`config.mk`:
```
export PLATFORM = ihp-sg13g2
export DESIGN_NAME = csam_round_norm
export DESIGN_NICKNAME = d
export VERILOG_FILES = /design/src/rtl/csam_round_norm.sv
export SDC_FILE = /design/constraint.sdc
export NUM_CORES = 1
export LEC_CHECK = 0
export BUFFER_PORTS_ARGS = -buffer_cell sg13g2_buf_2
export CORE_MARGIN = 20
export CORE_UTILIZATION = 30
export DETAILED_ROUTE_END_ITERATION = 12
export RECOVER_POWER = 50
export SYNTH_ARGS = -nofsm -noshare
export SYNTH_HDL_FRONTEND = slang
export SYNTH_SLANG_ARGS = --single-unit
export TNS_END_PERCENT = 100
```
`constraint.sdc`:
```
create_clock -name clk -period 2.28 [get_ports clk]
set_input_delay 0.228 -clock clk [delete_from_list [all_inputs] [get_ports clk]]
set_output_delay 0.228 -clock clk [all_outputs]
set_load 0.05 [all_outputs]
```
`src/rtl/csam_round_norm.sv`:
```
`default_nettype none
// ============================================================================
// Module   : csam_round_norm
// Purpose  : Back end of the CSAM array multiplier. Takes the unsigned 2N-bit
//            product of two 1.(N-1) significands (format 2.(2N-2)), normalizes
//            it to 1.(N-1), rounds it in the selected mode and reports the
//            exponent adjustment plus inexact / zero flags.
//            Two-stage valid/ready pipeline:
//              stage 1 : normalize, extract guard / sticky
//              stage 2 : round, renormalize on carry-out
// Ports    : clk        rising-edge clock
//            rst_n      asynchronous active-low reset
//            in_valid   prod_i / rm_i valid this cycle
//            in_ready   stage 1 can accept (transfer on in_valid & in_ready)
//            prod_i     [2N-1:0] product, value in [0,4)
//            rm_i       [1:0] round mode: 00 RNE, 01 RZ, 10 RU, 11 RNA
//            out_valid  result valid
//            out_ready  consumer accepts (transfer on out_valid & out_ready)
//            res_o      [N-1:0] rounded significand 1.(N-1)
//            exp_adj_o  [1:0] exponent increment 0..2
//            inexact_o  guard | sticky nonzero
//            zero_o     product was zero
// Revision : 1.0 - initial release
// ============================================================================
module csam_round_norm #(
  parameter int N = 19          // significand width, must be >= 3
) (
  input  logic             clk,
  input  logic             rst_n,
  input  logic             in_valid,
  output logic             in_ready,
  input  logic [2*N-1:0]   prod_i,
  input  logic [1:0]       rm_i,
  output logic             out_valid,
  input  logic             out_ready,
  output logic [N-1:0]     res_o,
  output logic [1:0]       exp_adj_o,
  output logic             inexact_o,
  output logic             zero_o
);

  localparam int PW = 2 * N;

  localparam logic [1:0] RM_RNE = 2'b00;
  localparam logic [1:0] RM_RZ  = 2'b01;
  localparam logic [1:0] RM_RU  = 2'b10;
  localparam logic [1:0] RM_RNA = 2'b11;

  // --------------------------------------------------------------------------
  // Pipeline state
  // --------------------------------------------------------------------------
  logic             v1_q,   v1_d;
  logic [N-1:0]     m1_q,   m1_d;
  logic             g1_q,   g1_d;
  logic             s1_q,   s1_d;
  logic             sh1_q,  sh1_d;
  logic             z1_q,   z1_d;
  logic [1:0]       rm1_q,  rm1_d;

  logic             v2_q,   v2_d;
  logic [N-1:0]     res_q,  res_d;
  logic [1:0]       adj_q,  adj_d;
  logic             inx_q,  inx_d;
  logic             zero_q, zero_d;

  // --------------------------------------------------------------------------
  // Handshake: a stage is ready when empty or when it drains this cycle.
  // Purely combinational so a full pipeline still streams at 1/cycle.
  // --------------------------------------------------------------------------
  logic ready_s2;
  logic s1_load;
  logic s2_load;

  always_comb begin
    ready_s2 = !v2_q || out_ready;
    in_ready = !v1_q || ready_s2;
    s1_load  = in_valid && in_ready;
    s2_load  = v1_q && ready_s2;
  end

  // --------------------------------------------------------------------------
  // Stage 1 normalize. The product lies in [1,4) for normalized operands, so
  // only the top bit decides between a 1-bit right shift and none.
  // Products in (0,1) fall through the no-shift path unchanged.
  // --------------------------------------------------------------------------
  logic [N-1:0] norm_m;
  logic         norm_g;
  logic         norm_s;
  logic         norm_sh;
  logic         norm_zero;

  always_comb begin
    norm_sh   = prod_i[PW-1];
    norm_zero = ~|prod_i;
    if (norm_sh) begin
      norm_m = prod_i[PW-1:N];
      norm_g = prod_i[N-1];
      norm_s = |prod_i[N-2:0];
    end else begin
      norm_m = prod_i[PW-2:N-1];
      norm_g = prod_i[N-2];
      norm_s = |prod_i[N-3:0];
    end
  end

  always_comb begin
    v1_d  = v1_q;
    m1_d  = m1_q;
    g1_d  = g1_q;
    s1_d  = s1_q;
    sh1_d = sh1_q;
    z1_d  = z1_q;
    rm1_d = rm1_q;
    if (in_ready) begin
      // Either empty or handing its content to stage 2 this cycle.
      v1_d = in_valid;
    end
    if (s1_load) begin
      m1_d  = norm_m;
      g1_d  = norm_g;
      s1_d  = norm_s;
      sh1_d = norm_sh;
      z1_d  = norm_zero;
      rm1_d = rm_i;
    end
  end

  // --------------------------------------------------------------------------
  // Stage 2 round. The increment decision uses only guard, sticky and the
  // LSB of the kept significand.
  // --------------------------------------------------------------------------
  logic         rnd_inc;
  logic [N:0]   rnd_sum;
  logic [N-1:0] rnd_res;
  logic [1:0]   rnd_adj;
  logic         rnd_inx;

  always_comb begin
    rnd_inc = 1'b0;
    case (rm1_q)
      RM_RNE:  rnd_inc = g1_q & (s1_q | m1_q[0]);
      RM_RZ:   rnd_inc = 1'b0;
      RM_RU:   rnd_inc = g1_q | s1_q;
      RM_RNA:  rnd_inc = g1_q;
      default: rnd_inc = 1'b0;
    endcase

    rnd_sum = {1'b0, m1_q} + {{N{1'b0}}, rnd_inc};
    rnd_inx = g1_q | s1_q;

    if (z1_q) begin
      rnd_res = '0;
      rnd_adj = 2'd0;
      rnd_inx = 1'b0;
    end else if (rnd_sum[N]) begin
      // Carry out of 1.11..1 + ulp: result is exactly 2.0, renormalize to 1.0.
      rnd_res = {1'b1, {(N-1){1'b0}}};
      rnd_adj = {1'b0, sh1_q} + 2'd1;
    end else begin
      rnd_res = rnd_sum[N-1:0];
      rnd_adj = {1'b0, sh1_q};
    end
  end

  always_comb begin
    v2_d   = v2_q;
    res_d  = res_q;
    adj_d  = adj_q;
    inx_d  = inx_q;
    zero_d = zero_q;
    if (ready_s2) begin
      v2_d = v1_q;
    end
    if (s2_load) begin
      res_d  = rnd_res;
      adj_d  = rnd_adj;
      inx_d  = rnd_inx;
      zero_d = z1_q;
    end
  end

  // --------------------------------------------------------------------------
  // State registers
  // --------------------------------------------------------------------------
  always_ff @(posedge clk or negedge rst_n) begin
    if (!rst_n) begin
      v1_q   <= 1'b0;
      m1_q   <= '0;
      g1_q   <= 1'b0;
      s1_q   <= 1'b0;
      sh1_q  <= 1'b0;
      z1_q   <= 1'b0;
      rm1_q  <= 2'b00;
      v2_q   <= 1'b0;
      res_q  <= '0;
      adj_q  <= 2'd0;
      inx_q  <= 1'b0;
      zero_q <= 1'b0;
    end else begin
      v1_q   <= v1_d;
      m1_q   <= m1_d;
      g1_q   <= g1_d;
      s1_q   <= s1_d;
      sh1_q  <= sh1_d;
      z1_q   <= z1_d;
      rm1_q  <= rm1_d;
      v2_q   <= v2_d;
      res_q  <= res_d;
      adj_q  <= adj_d;
      inx_q  <= inx_d;
      zero_q <= zero_d;
    end
  end

  assign out_valid = v2_q;
  assign res_o     = res_q;
  assign exp_adj_o = adj_q;
  assign inexact_o = inx_q;
  assign zero_o    = zero_q;

endmodule
`default_nettype wire
```
# After elaboration in Yosys (flattened, before gate mapping)
# Index checks and enable logic that the tools add are counted.
# Widths: inputs -> output; s select.
dict set report op_classes {
  n_addsub 2
  n_eq_ne 3
  muxes 9
  bitwise 3
  reduce_logical 11
}
# operator n
set ops {}
lappend ops {{$mux 19} 3}
lappend ops {{$reduce_or 38->1} 1}
lappend ops {{$add 19x1->20} 1}
lappend ops {{$reduce_or 18->1} 1}
lappend ops {{$reduce_or 17->1} 1}
lappend ops {{$eq 2x2->1 const B} 2}
lappend ops {{$mux 2} 2}
lappend ops {{$pmux 1 s4} 1}
lappend ops {{$logic_not 1->1} 3}
lappend ops {{$mux 1} 3}
lappend ops {{$add 1x1->2 const B} 1}
lappend ops {{$eq 2x1->1 const B} 1}
lappend ops {{$logic_and 1x1->1} 2}
lappend ops {{$logic_not 2->1} 1}
lappend ops {{$logic_or 1x1->1} 2}
lappend ops {{$or 1x1->1} 2}
lappend ops {{$and 1x1->1} 1}
dict set report totals {
  ff_bits 50
  inputBits 44
}

# Depth between registers and ports, before layout
# Gate-level depths: netlist of run 1.
dict set report logic_depth {
  word_depth 6
  depth_mapped 7
}

# Least setup slack after synthesis of run 1
# OpenSTA, ideal clock, no wires.
dict set report synth_timing {
  kind {register to register}
  from {reg v2_q (netlist: out_valid)}
  to {reg s1_q}
  t_arrival_ps 1400
  t_required_ps 2163
  path_slack_ps 763
  stages_incl_launch_ff 6
  path_buffers 2
  synth_period_minus_slack_ps 1517
  path_cell_list {dfrbpq_1 > nand3b_1 > nand2_1 > buf_1 > buf_1 > a21o_1}
}
dict set report synth_between {
  elab_chain_len 4
}
# item line_no
set synth_rtl {}
lappend synth_rtl {{start: declaration} 60} ;# logic v2_q, v2_d;
lappend synth_rtl {{start signal: assignment} 207} ;# v2_q <= v2_d;
lappend synth_rtl {{$logic_not 1->1} 75} ;# ready_s2 = !v2_q || out_ready;
lappend synth_rtl {{$logic_or 1x1->1} 75}
lappend synth_rtl {{$logic_or 1x1->1} 76} ;# in_ready = !v1_q || ready_s2;
lappend synth_rtl {{via in_ready} 31} ;# output logic in_ready,
lappend synth_rtl {{$logic_and 1x1->1} 77} ;# s1_load = in_valid && in_ready;
lappend synth_rtl {{end signal: assignment} 190} ;# s1_q <= 1'b0;
lappend synth_rtl {{end signal: assignment} 203} ;# s1_q <= s1_d;
lappend synth_rtl {{end: declaration} 55} ;# logic s1_q, s1_d;
# The timed path passes the listed nets, and every way through them passes these cells.
# A chain may end at the register's enable or synchronous reset.

# Worst setup path in the final report of run 1
dict set report layout_timing {
  from {reg m1_q[4]}
  to {reg res_q[10] (netlist: res_o[10])}
}
dict set report layout_between {
  elab_chain_len 3
}
# item line_no
set layout_rtl {}
lappend layout_rtl {{start: declaration} 53} ;# logic [N-1:0] m1_q, m1_d;
lappend layout_rtl {{start signal: assignment} 201} ;# m1_q <= m1_d;
lappend layout_rtl {{$add 19x1->20} 148} ;# rnd_sum = {1'b0, m1_q} + {{N{1'b0}}, rnd_inc};
lappend layout_rtl {{$mux 19} 155} ;# end else if (rnd_sum[N]) begin
lappend layout_rtl {{$mux 19} 151} ;# if (z1_q) begin
lappend layout_rtl {{end signal: assignment} 208} ;# res_q <= res_d;
lappend layout_rtl {{end: declaration} 61} ;# logic [N-1:0] res_q, res_d;
# Every way passes these cells.

==> results of run 1 <==
==> synth_stat cells, drive strengths merged <==
| library cell | n | area share (%) |
|---|---|---|
| a21oi | 22 | 4.2 |
| a21o | 2 | 0.54 |
| nor2 | 14 | 2.1 |
| dfrbpq | 50 | 52 |
| xnor2 | 18 | 5.5 |
| and3 | 1 | 0.27 |
| nand4 | 6 | 1.4 |
| nor4 | 15 | 4.8 |
| nand2 | 43 | 6.6 |
| buf | 17 | 3.2 |
| mux2 | 11 | 4.2 |
| and4 | 1 | 0.31 |
| nor3 | 8 | 1.5 |
| a22oi | 1 | 0.23 |
| nand2b | 4 | 0.77 |
| nand3 | 3 | 0.58 |
| or2 | 3 | 0.58 |
| inv | 7 | 0.81 |
| and2 | 2 | 0.38 |
| o21ai | 36 | 6.9 |
| nand3b | 2 | 0.54 |
| nor2b | 14 | 2.7 |
==> critical path: stages, from the launching register on <==
cell,delay (ns)
dfrbpq_1,0.22
and3_1,0.15
nand4_1,0.32
buf_1,0.23
nor4_2,0.17
xnor2_1,0.13
o21ai_1,0.07
==> power by group <==
group	switching [uW]	internal [uW]	total, uW
clock	187	153	341
combinational	292	139	432
sequential	62.5	1350	1410
total	542	1640	2190
==> metal layers <==
metal	vias to the layer above	part of all wire [%]	wire, microns	global-route usage [%]
Metal5	-	0	0	0
Metal4	0	0.68	63	0
Metal3	19	53	4910	8.77
Metal2	971	46	4300	10.0
Metal1	1182	-	-	-
==> state kept, by name, summed over array words and instances (netlist names) <==
name / count
res_o: 19
inexact_o: 1
z1_q: 1
s1_q: 1
out_valid: 1
sh1_q: 1
m1_q: 19
rm1_q: 2
exp_adj_o: 2
zero_o: 1
v1_q: 1
g1_q: 1
==> logic make-up after synthesis <==
family,Yosys count,share of synthesized area [%]
multiplexers,11,4.22
AND/OR/NAND/NOR,116,22.6
XOR/XNOR,18,5.52
flip-flops,50,51.8
buffers and inverters,24,3.99
AO/OA/AOI/OAI,61,11.9
==> layout make-up <==
type / count / area [sq um] / area share, %
Sequential cell: 50 / 2450 / 44.3
Multi-Input combinational cell: 206 / 2090 / 37.9
Timing Repair Buffer: 95 / 780 / 14.1
Clock buffer: 9 / 131 / 2.37
Inverter: 7 / 38.1 / 0.690
Clock inverter: 6 / 32.7 / 0.591
==> stage by stage <==
stage | total power (uW) | cells | setup WS [ns] | utilization (%)
finish | 2190 | 373 | 0.881 | 36.4
floorplan | 1720 | 280 | 0.763 | -
global route | 2280 | 373 | 0.818 | 36.4
detailed placement | 1890 | 358 | 0.888 | 35.6
CTS | 2220 | 373 | 0.878 | 36.7
global placement | 1880 | 358 | 0.934 | 35.6
==> path summary, 6_finish.rpt <==
kind,slack [ns],cells after the start,end,startpoint
worst min register to register,0.28,2,exp_adj_o[0],exp_adj_o[0]
max in group asynchronous,1.24,4,exp_adj_o[0],rst_n
worst min-delay path,0.15,2,v1_q,in_valid
worst max-delay path,0.88,6,res_o[10],m1_q[4]
worst max register to register,0.88,6,res_o[10],m1_q[4]
min in group asynchronous,0.31,1,m1_q[8],rst_n
==> qor.yml, run 1 <==
status:
  outcome: "completed"
synth:
  ys_ff_latch: 50
  avgSynthCellArea_sq_um: 16.9
  yosys_warnings: 1
  syn-cell-area_sq_mm: 0.00473
  syn_inst: 280
  ys_types: 25
  yosysSeqAreaShare_pct: 51.8
  synth_nets: 324
layout:
  nets: 413
  diodes: 0
  syn_to_final_growth_pct: 16.8
  design_area_sq_mm: 0.00552
  drive_gt1_share_pct: 17.4
  mostFrequentLayoutCells: "50 x dfrbpq_1, 50 x buf_2, 45 x buf_1, 43 x nand2_1, 36 x o21ai_1"
  fillers: 988
place:
  place_area_sq_mm: 0.00540
  place_hpwl_microns: 7750
  gp_congestion: 0.596
  portBuffers: 68
global_routing:
  grt-ovfl-total: 0
  grt_pass1_vias: 2366
  antenna_found_initial: 0
  grt_pass1_wl_microns: 14100
  grt_use_total_pct: 4.68
  grt_max_degree: 9
job:
  maxCapViolCount: 0
timing:
  finalSetupTns_ns: 0
  setup_viol: 0
  post-route-min-period_ns: 1.40
  max_freq_ghz: 0.715
  slew_headroom_pct: 86.1
  final_max_slew_viol_count: 0
  period_share_pct: 61.4
  rsz0062_at_grt: "no"
  worstMarginPinSlew_ns: 0.348
  skew_ns: 0.00738
  holdWs_ns: 0.151
  finalHoldViolCount: 0
  drv_fanout: 0
route:
  wl_per_cell_microns: 24.9
  num_vias: 2172
  vias_per_cell: 5.82
  antenna_left: 0
  drt_first_iter_violations: 106
  dr.pass1.iters: 4
  drc_errors: 0
  wl_microns: 9270
critical_path:
  worstPathArrival_ns: 1.52
  critical_path_class: "reg -> reg"
  crit_fanout: 8
  start_kind: "flip-flop"
  end_kind: "flip-flop"
  required_ns: 2.40
clock_tree:
  cts_tree: "built"
  htree_levels: 3
  cts_setup_buffers: 0
  worstSkewPairLatency_ns: 0.24
  cts_resized: 0
  holdBufCountCts: 0
  cts_inserted_buffers: 9
  path_clk_slew_ns: 0.05
  clock-sinks: 50
  cts-root-buf: "buf_4"
  cts_max_path_buffers: 2
die:
  tap_cells: 0
  start_util_pct: 31.2
  ioPinCount: 69
  coreArea_sq_mm: 0.0152
  rows: 32
  die_w_microns: 166
  die_y_microns: 166
  die_area_sq_mm: 0.0274
power:
  p_leak_uw: 0.621
  ir_drop_v: 0.00480
  power.density_mw_per_mm2: 396
worst_hold_path:
  hold_path_class: "in -> reg"
Note: power is estimated with default switching activity, not from simulation.
==> run 2: changes to the inputs <==
- clock period: 2.28 -> 1.35 ns (I/O delays scaled with it)
==> qor.yml, run 2 (synthesis results as in run 1) <==
status:
  outcome: "completed"
layout:
  layout_commonest_cell: "buf_2"
  syn_to_final_growth_pct: 19.8
  diodes: 0
  fillers: 991
  mostFrequentLayoutCells: "63 x buf_2, 50 x dfrbpq_1, 45 x buf_1, 43 x nand2_1, 36 x o21ai_1"
  drive_gt1_share_pct: 20.4
  nets: 427
route:
  wl_per_cell_microns: 24.7
  routed-wl-metal3_microns: 4930
  dr.pass1.iters: 4
  drt-metal2-wl_microns: 4600
  drt_first_iter_violations: 88
  vias_per_cell: 5.69
  antenna_left: 0
  drc_errors: 0
  wl_microns: 9550
  num_vias: 2203
  top_layer: "Metal4"
  wl_metal4_microns: 20
critical_path:
  start_kind: "flip-flop"
  crit_slowest_cell: "dfrbpq_1"
  path_buf_inv: 2
  worstPathArrival_ns: 1.33
  end_kind: "flip-flop"
  required_ns: 1.46
  reg2reg_to: "res_o[3]"
  r2r_cells: 7
  rr_startpoint: "s1_q"
  critical_path_class: "reg -> reg"
  worst_path_most_repeated_cell: "buf_1"
  crit_family: "simple AND/OR/NAND/NOR gates"
  crit_fanout: 7
  reg2reg_slack_ns: 0.12
  crit_path_max_incr_delay_ns: 0.20
  path_cells: "nor2b_1 > a22oi_1 > buf_1 > buf_1 > nor3_1 > xnor2_1 > o21ai_1"
clock_tree:
  cts_max_path_buffers: 2
  cts-root-buf: "buf_4"
  holdBufCountCts: 0
  path_clk_slew_ns: 0.05
  worstSkewPairLatency_ns: 0.23
  htree_levels: 3
  cts_tree: "built"
  clock-sinks: 50
  cts_inserted_buffers: 9
global_routing:
  grt_pass1_wl_microns: 14800
  grt_max_degree: 9
  grt_pass1_vias: 2401
  grt-ovfl-total: 0
  antenna_found_initial: 0
  grt_use_total_pct: 4.88
power:
  finalPower_uw: 3730
  ir_drop_v: 0.0121
  p_seq_share_pct: 64.3
  switching_share_pct: 24.8
  pwr-share-clk_pct: 15.3
  p_leak_uw: 0.613
  p_comb_share_pct: 20.4
  power.density_mw_per_mm2: 658
  cell_internal_pwr_uw: 2800
  p_sw_uw: 924
place:
  gp_congestion: 0.593
  portBuffers: 68
  place_hpwl_microns: 7990
die:
  die_area_sq_mm: 0.0274
  coreArea_sq_mm: 0.0152
  start_util_pct: 31.2
  die_y_microns: 166
  tap_cells: 0
  rows: 32
  die_w_microns: 166
  ioPinCount: 69
timing:
  finalHoldViolCount: 0
  drv_fanout: 0
  skew_ns: 0.00255
  rsz0062_at_grt: "no"
  max_freq_ghz: 0.816
  final_max_slew_viol_count: 0
  slew_headroom_pct: 90.5
  finalSetupTns_ns: 0
  setup_viol: 0
  worstMarginPinSlew_ns: 0.239
  period_share_pct: 90.8
  post-route-min-period_ns: 1.23
worst_hold_path:
  holdPathStages: 2
  hold_path_class: "in -> reg"
  hold-path-endpoint: "v1_q"
  hold_path_startpoint: "in_valid"
job:
  maxCapViolCount: 0
[run 2: metal layers]
layer	up-vias	global-route usage [%]
Metal5	-	0
Metal1	1216	-
Metal4	0	0
Metal3	6	9.00
Metal2	981	10.7
[run 2: final cells by class]
| class | count | area, sq um | share of cell area, % |
|---|---|---|---|
| inverters | 7 | 38.1 | 0.673 |
| clock inverters | 6 | 32.7 | 0.577 |
| multi-input cells | 206 | 2090 | 36.9 |
| clock buffers | 9 | 131 | 2.31 |
| flip-flops and latches | 50 | 2450 | 43.2 |
| repair buffers | 109 | 922 | 16.3 |
[run 2: power groups by stage]
stage / Clock, uW / Combinational (uW) / Sequential [uW]
final: 570 / 760 / 2400
after global routing: 647 / 835 / 2420
after CTS: 588 / 779 / 2400
after detailed placement: 0 / 778 / 2420
after global placement: 0 / 767 / 2410
after floorplan: 0 / 282 / 2620
[run 2: worst max path at each step]
stage                          from   endpoint  depth (start not counted)
after detailed placement       s1_q   res_o[8]                          6
final                          s1_q   res_o[3]                          7
after global placement      m1_q[3]  res_o[10]                          7
after CTS                      s1_q  res_o[12]                          6
after floorplan           out_valid   m1_q[11]                          5
after global routing           s1_q   res_o[3]                          7
[run 2: timing repair]
| action | in CTS | in global routing |
|---|---|---|
| setup buffers | 0 | 5 |
| hold endpoints to repair | 0 | 0 |
| endpoints found under the setup margin | 0 | 10 |
| gates resized for setup | 0 | 3 |
[run 2: through the flow]
step	util, %	std cells	setup WS [ns]	hold slack, ns	area (sq um)
3_5_place_dp	36.2	367	0.0581	0.277	5480
6_report	37.4	387	0.124	0.0659	5660
5_1_grt	37.4	387	0.0135	0.0373	5660
3_3_place_gp	36.2	367	0.126	0.273	5480
4_1_cts	37.2	382	0.0479	0.0507	5640
2_1_floorplan	-	280	0.0258	0.232	4740
==> run 3: changes to the inputs <==
- ABC_AREA: not set -> 1
- CAP_MARGIN: not set -> 0
==> qor.yml, run 3 <==
status:
  outcome: "complete, but fails checks"
  violations: "setup timing"
layout:
  drive_gt1_share_pct: 23.6
  mostFrequentLayoutCells: "67 x buf_2, 62 x buf_1, 52 x inv_1, 47 x dfrbpq_1, 46 x nand2_1"
  layout_commonest_cell: "buf_2"
  fillers: 984
  diodes: 0
  nets: 471
  design_area_sq_mm: 0.00583
  syn_to_final_growth_pct: 27.1
  multi_input_area_sq_mm: 0.00180
  register_area_sq_mm: 0.00245
synth:
  ys_types: 21
  post-synth-top-count-cell: "nand2_1"
  syn_inst: 296
  synth_top_area_cell: "dfrbpq_1"
  synth_nets: 340
  yosysTopAreaCellShare_pct: 53.4
  synth_top_flop_cell: "dfrbpq_1"
  syn-cell-area_sq_mm: 0.00459
  synthTopCellsByCount: "52 x nand2_1, 50 x dfrbpq_1, 50 x inv_1"
  yosys_warnings: 1
  ys_ff_latch: 50
  yosysSeqAreaShare_pct: 53.4
  synthTopCellsByArea: "dfrbpq_1 53%, o21ai_1 8.5%, nand2_1 8.2%"
  avgSynthCellArea_sq_um: 15.5
power:
  pwr-share-clk_pct: 14.9
  ir_drop_v: 0.00895
  cell_internal_pwr_uw: 2960
  switching_share_pct: 27.0
  p_leak_uw: 0.589
  p_sw_uw: 1090
  power.density_mw_per_mm2: 695
  p_seq_share_pct: 60.5
  p_comb_share_pct: 24.6
timing:
  max_freq_ghz: 0.532
  period_share_pct: 139
  finalHoldViolCount: 0
  setup_viol: 12
  post-route-min-period_ns: 1.88
  skew_ns: 0.00567
  final_max_slew_viol_count: 0
  rsz0062_at_grt: "yes"
  drv_fanout: 0
  fin_ws_ns: -0.531
  worstMarginPinSlew_ns: 0.234
  slew_headroom_pct: 90.7
critical_path:
  reg2reg_slack_ns: -0.53
  worst_path_most_repeated_cell: "nor3_2"
  crit_slowest_cell: "dfrbpq_2"
  required_ns: 1.45
  crit_fanout: 3
  rr_startpoint: "g1_q"
  crit_path_max_incr_delay_ns: 0.21
  start_kind: "flip-flop"
  r2r_cells: 15
  end_kind: "flip-flop"
  critical_path_class: "reg -> reg"
  reg2reg_to: "exp_adj_o[1]"
  path_cells: "inv_4 > nor2_2 > o21ai_1 > nand2_2 > nand4_1 > nor3_2 > nand4_1 > buf_2 > nor3_2 > nand3_1 > nor3_2 > nand3_1 > nor3_2 > nand3_1 > o21ai_1"
  worstPathArrival_ns: 1.98
die:
  tap_cells: 0
  start_util_pct: 30.7
  coreArea_sq_mm: 0.0149
  ioPinCount: 69
  die_area_sq_mm: 0.0268
  rows: 32
  die_y_microns: 164
  die_w_microns: 164
global_routing:
  antenna_found_initial: 0
  grt_pass1_wl_microns: 15900
  grt_use_total_pct: 5.43
  grt-ovfl-total: 0
  grt_max_degree: 9
  grt_pass1_vias: 2483
job:
  maxCapViolCount: 0
worst_hold_path:
  holdPathStages: 2
  hold_path_startpoint: "rm_i[1]"
  hold-path-endpoint: "rm1_q[1]"
  hold_path_class: "in -> reg"
clock_tree:
  worstSkewPairLatency_ns: 0.24
  cts_max_path_buffers: 2
  cts_inserted_buffers: 9
  path_clk_slew_ns: 0.05
  cts-root-buf: "buf_4"
  htree_levels: 3
  cts_tree: "built"
  clock-sinks: 50
route:
  antenna_left: 0
  drt_first_iter_violations: 59
  dr.pass1.iters: 4
  drc_errors: 0
  wl_per_cell_microns: 23.2
  wl_microns: 10000
  num_vias: 2318
  vias_per_cell: 5.37
place:
  gp_congestion: 0.585
  pre_cts_ws_ns: -0.472
  place_hpwl_microns: 7840
  place_area_sq_mm: 0.00554
  portBuffers: 68
==> run 3: cell count changes after synthesis, sizes merged, moves of 5 or more <==
cell   previous run  this run
nor2b            14         1
mux2             11        16
nand3             3        24
o21ai            36        43
nor4             15         9
nand2            43        53
xnor2            18         0
buf              17        11
a21oi            22         7
inv               7        51
==> run 3: stage by stage <==
stage | hold slack (ns) | TNS [ns] | util [%] | total power (uW) | cells
after global placement | 0.283 | -2.60 | 37.1 | 3460 | 406
after CTS | 0.0822 | -6.14 | 40.1 | 4130 | 454
final | 0.0963 | -4.16 | 39.1 | 4050 | 432
after floorplan | 0.232 | -3.43 | - | 3100 | 296
after detailed placement | 0.286 | -3.64 | 37.1 | 3470 | 406
after global routing | 0.0647 | -6.18 | 39.1 | 4270 | 432
==> run 3: layout make-up <==
class | instances | share of cell area, %
clock inverters | 6 | 0.560
repair buffers | 131 | 19.1
flip-flops and latches | 50 | 42.1
inverters | 51 | 4.98
multi-input cells | 184 | 30.9
clock buffers | 10 | 2.37
==> run 3: logic make-up after synthesis <==
| logic type | share of synthesized area, % |
|---|---|
| buffers and inverters | 7.87 |
| and+or+nand+nor | 21.2 |
| AOI/OAI and AO/OA | 11.2 |
| muxes | 6.33 |
| DFF | 53.4 |
==> run 3: how the worst max path moves through the flow <==
stage,from,endpoint,cells after the start
after global routing,g1_q,exp_adj_o[1],15
after detailed placement,rm1_q[1],res_o[17],15
final,g1_q,exp_adj_o[1],15
after floorplan,g1_q,exp_adj_o[0],15
after CTS,rm1_q[1],exp_adj_o[1],14
after global placement,rm1_q[1],res_o[17],15
==> run 3: critical path: cells and delay by family, from the launching register on <==
family / cells / cell delay (ns)
compound gates: 2 / 0.19
buf+inv: 2 / 0.14
flops: 1 / 0.21
simple gates: 11 / 1.19
==> run 3: metal layers <==
layer | track usage, % | wire [microns] | up-vias
Metal5 | 0 | 0 | -
Metal3 | 8.95 | 4620 | 24
Metal1 | - | - | 1275
Metal2 | 13.1 | 5240 | 1019
Metal4 | 0.138 | 182 | 0
==> run 3: timing repair <==
action	in CTS	in global routing
pin swaps	7	3
hold buffers	0	0
setup buffers	33	7
resized for setup	14	9
endpoints found under the setup margin	12	20
==> run 3: power groups by stage <==
stage	sequential, uW	combinational (uW)	clock [uW]
5_1_grt	2470	1110	691
4_1_cts	2450	1050	628
3_3_place_gp	2470	985	0
6_report	2450	998	603
2_1_floorplan	2780	318	0
3_5_place_dp	2480	991	0
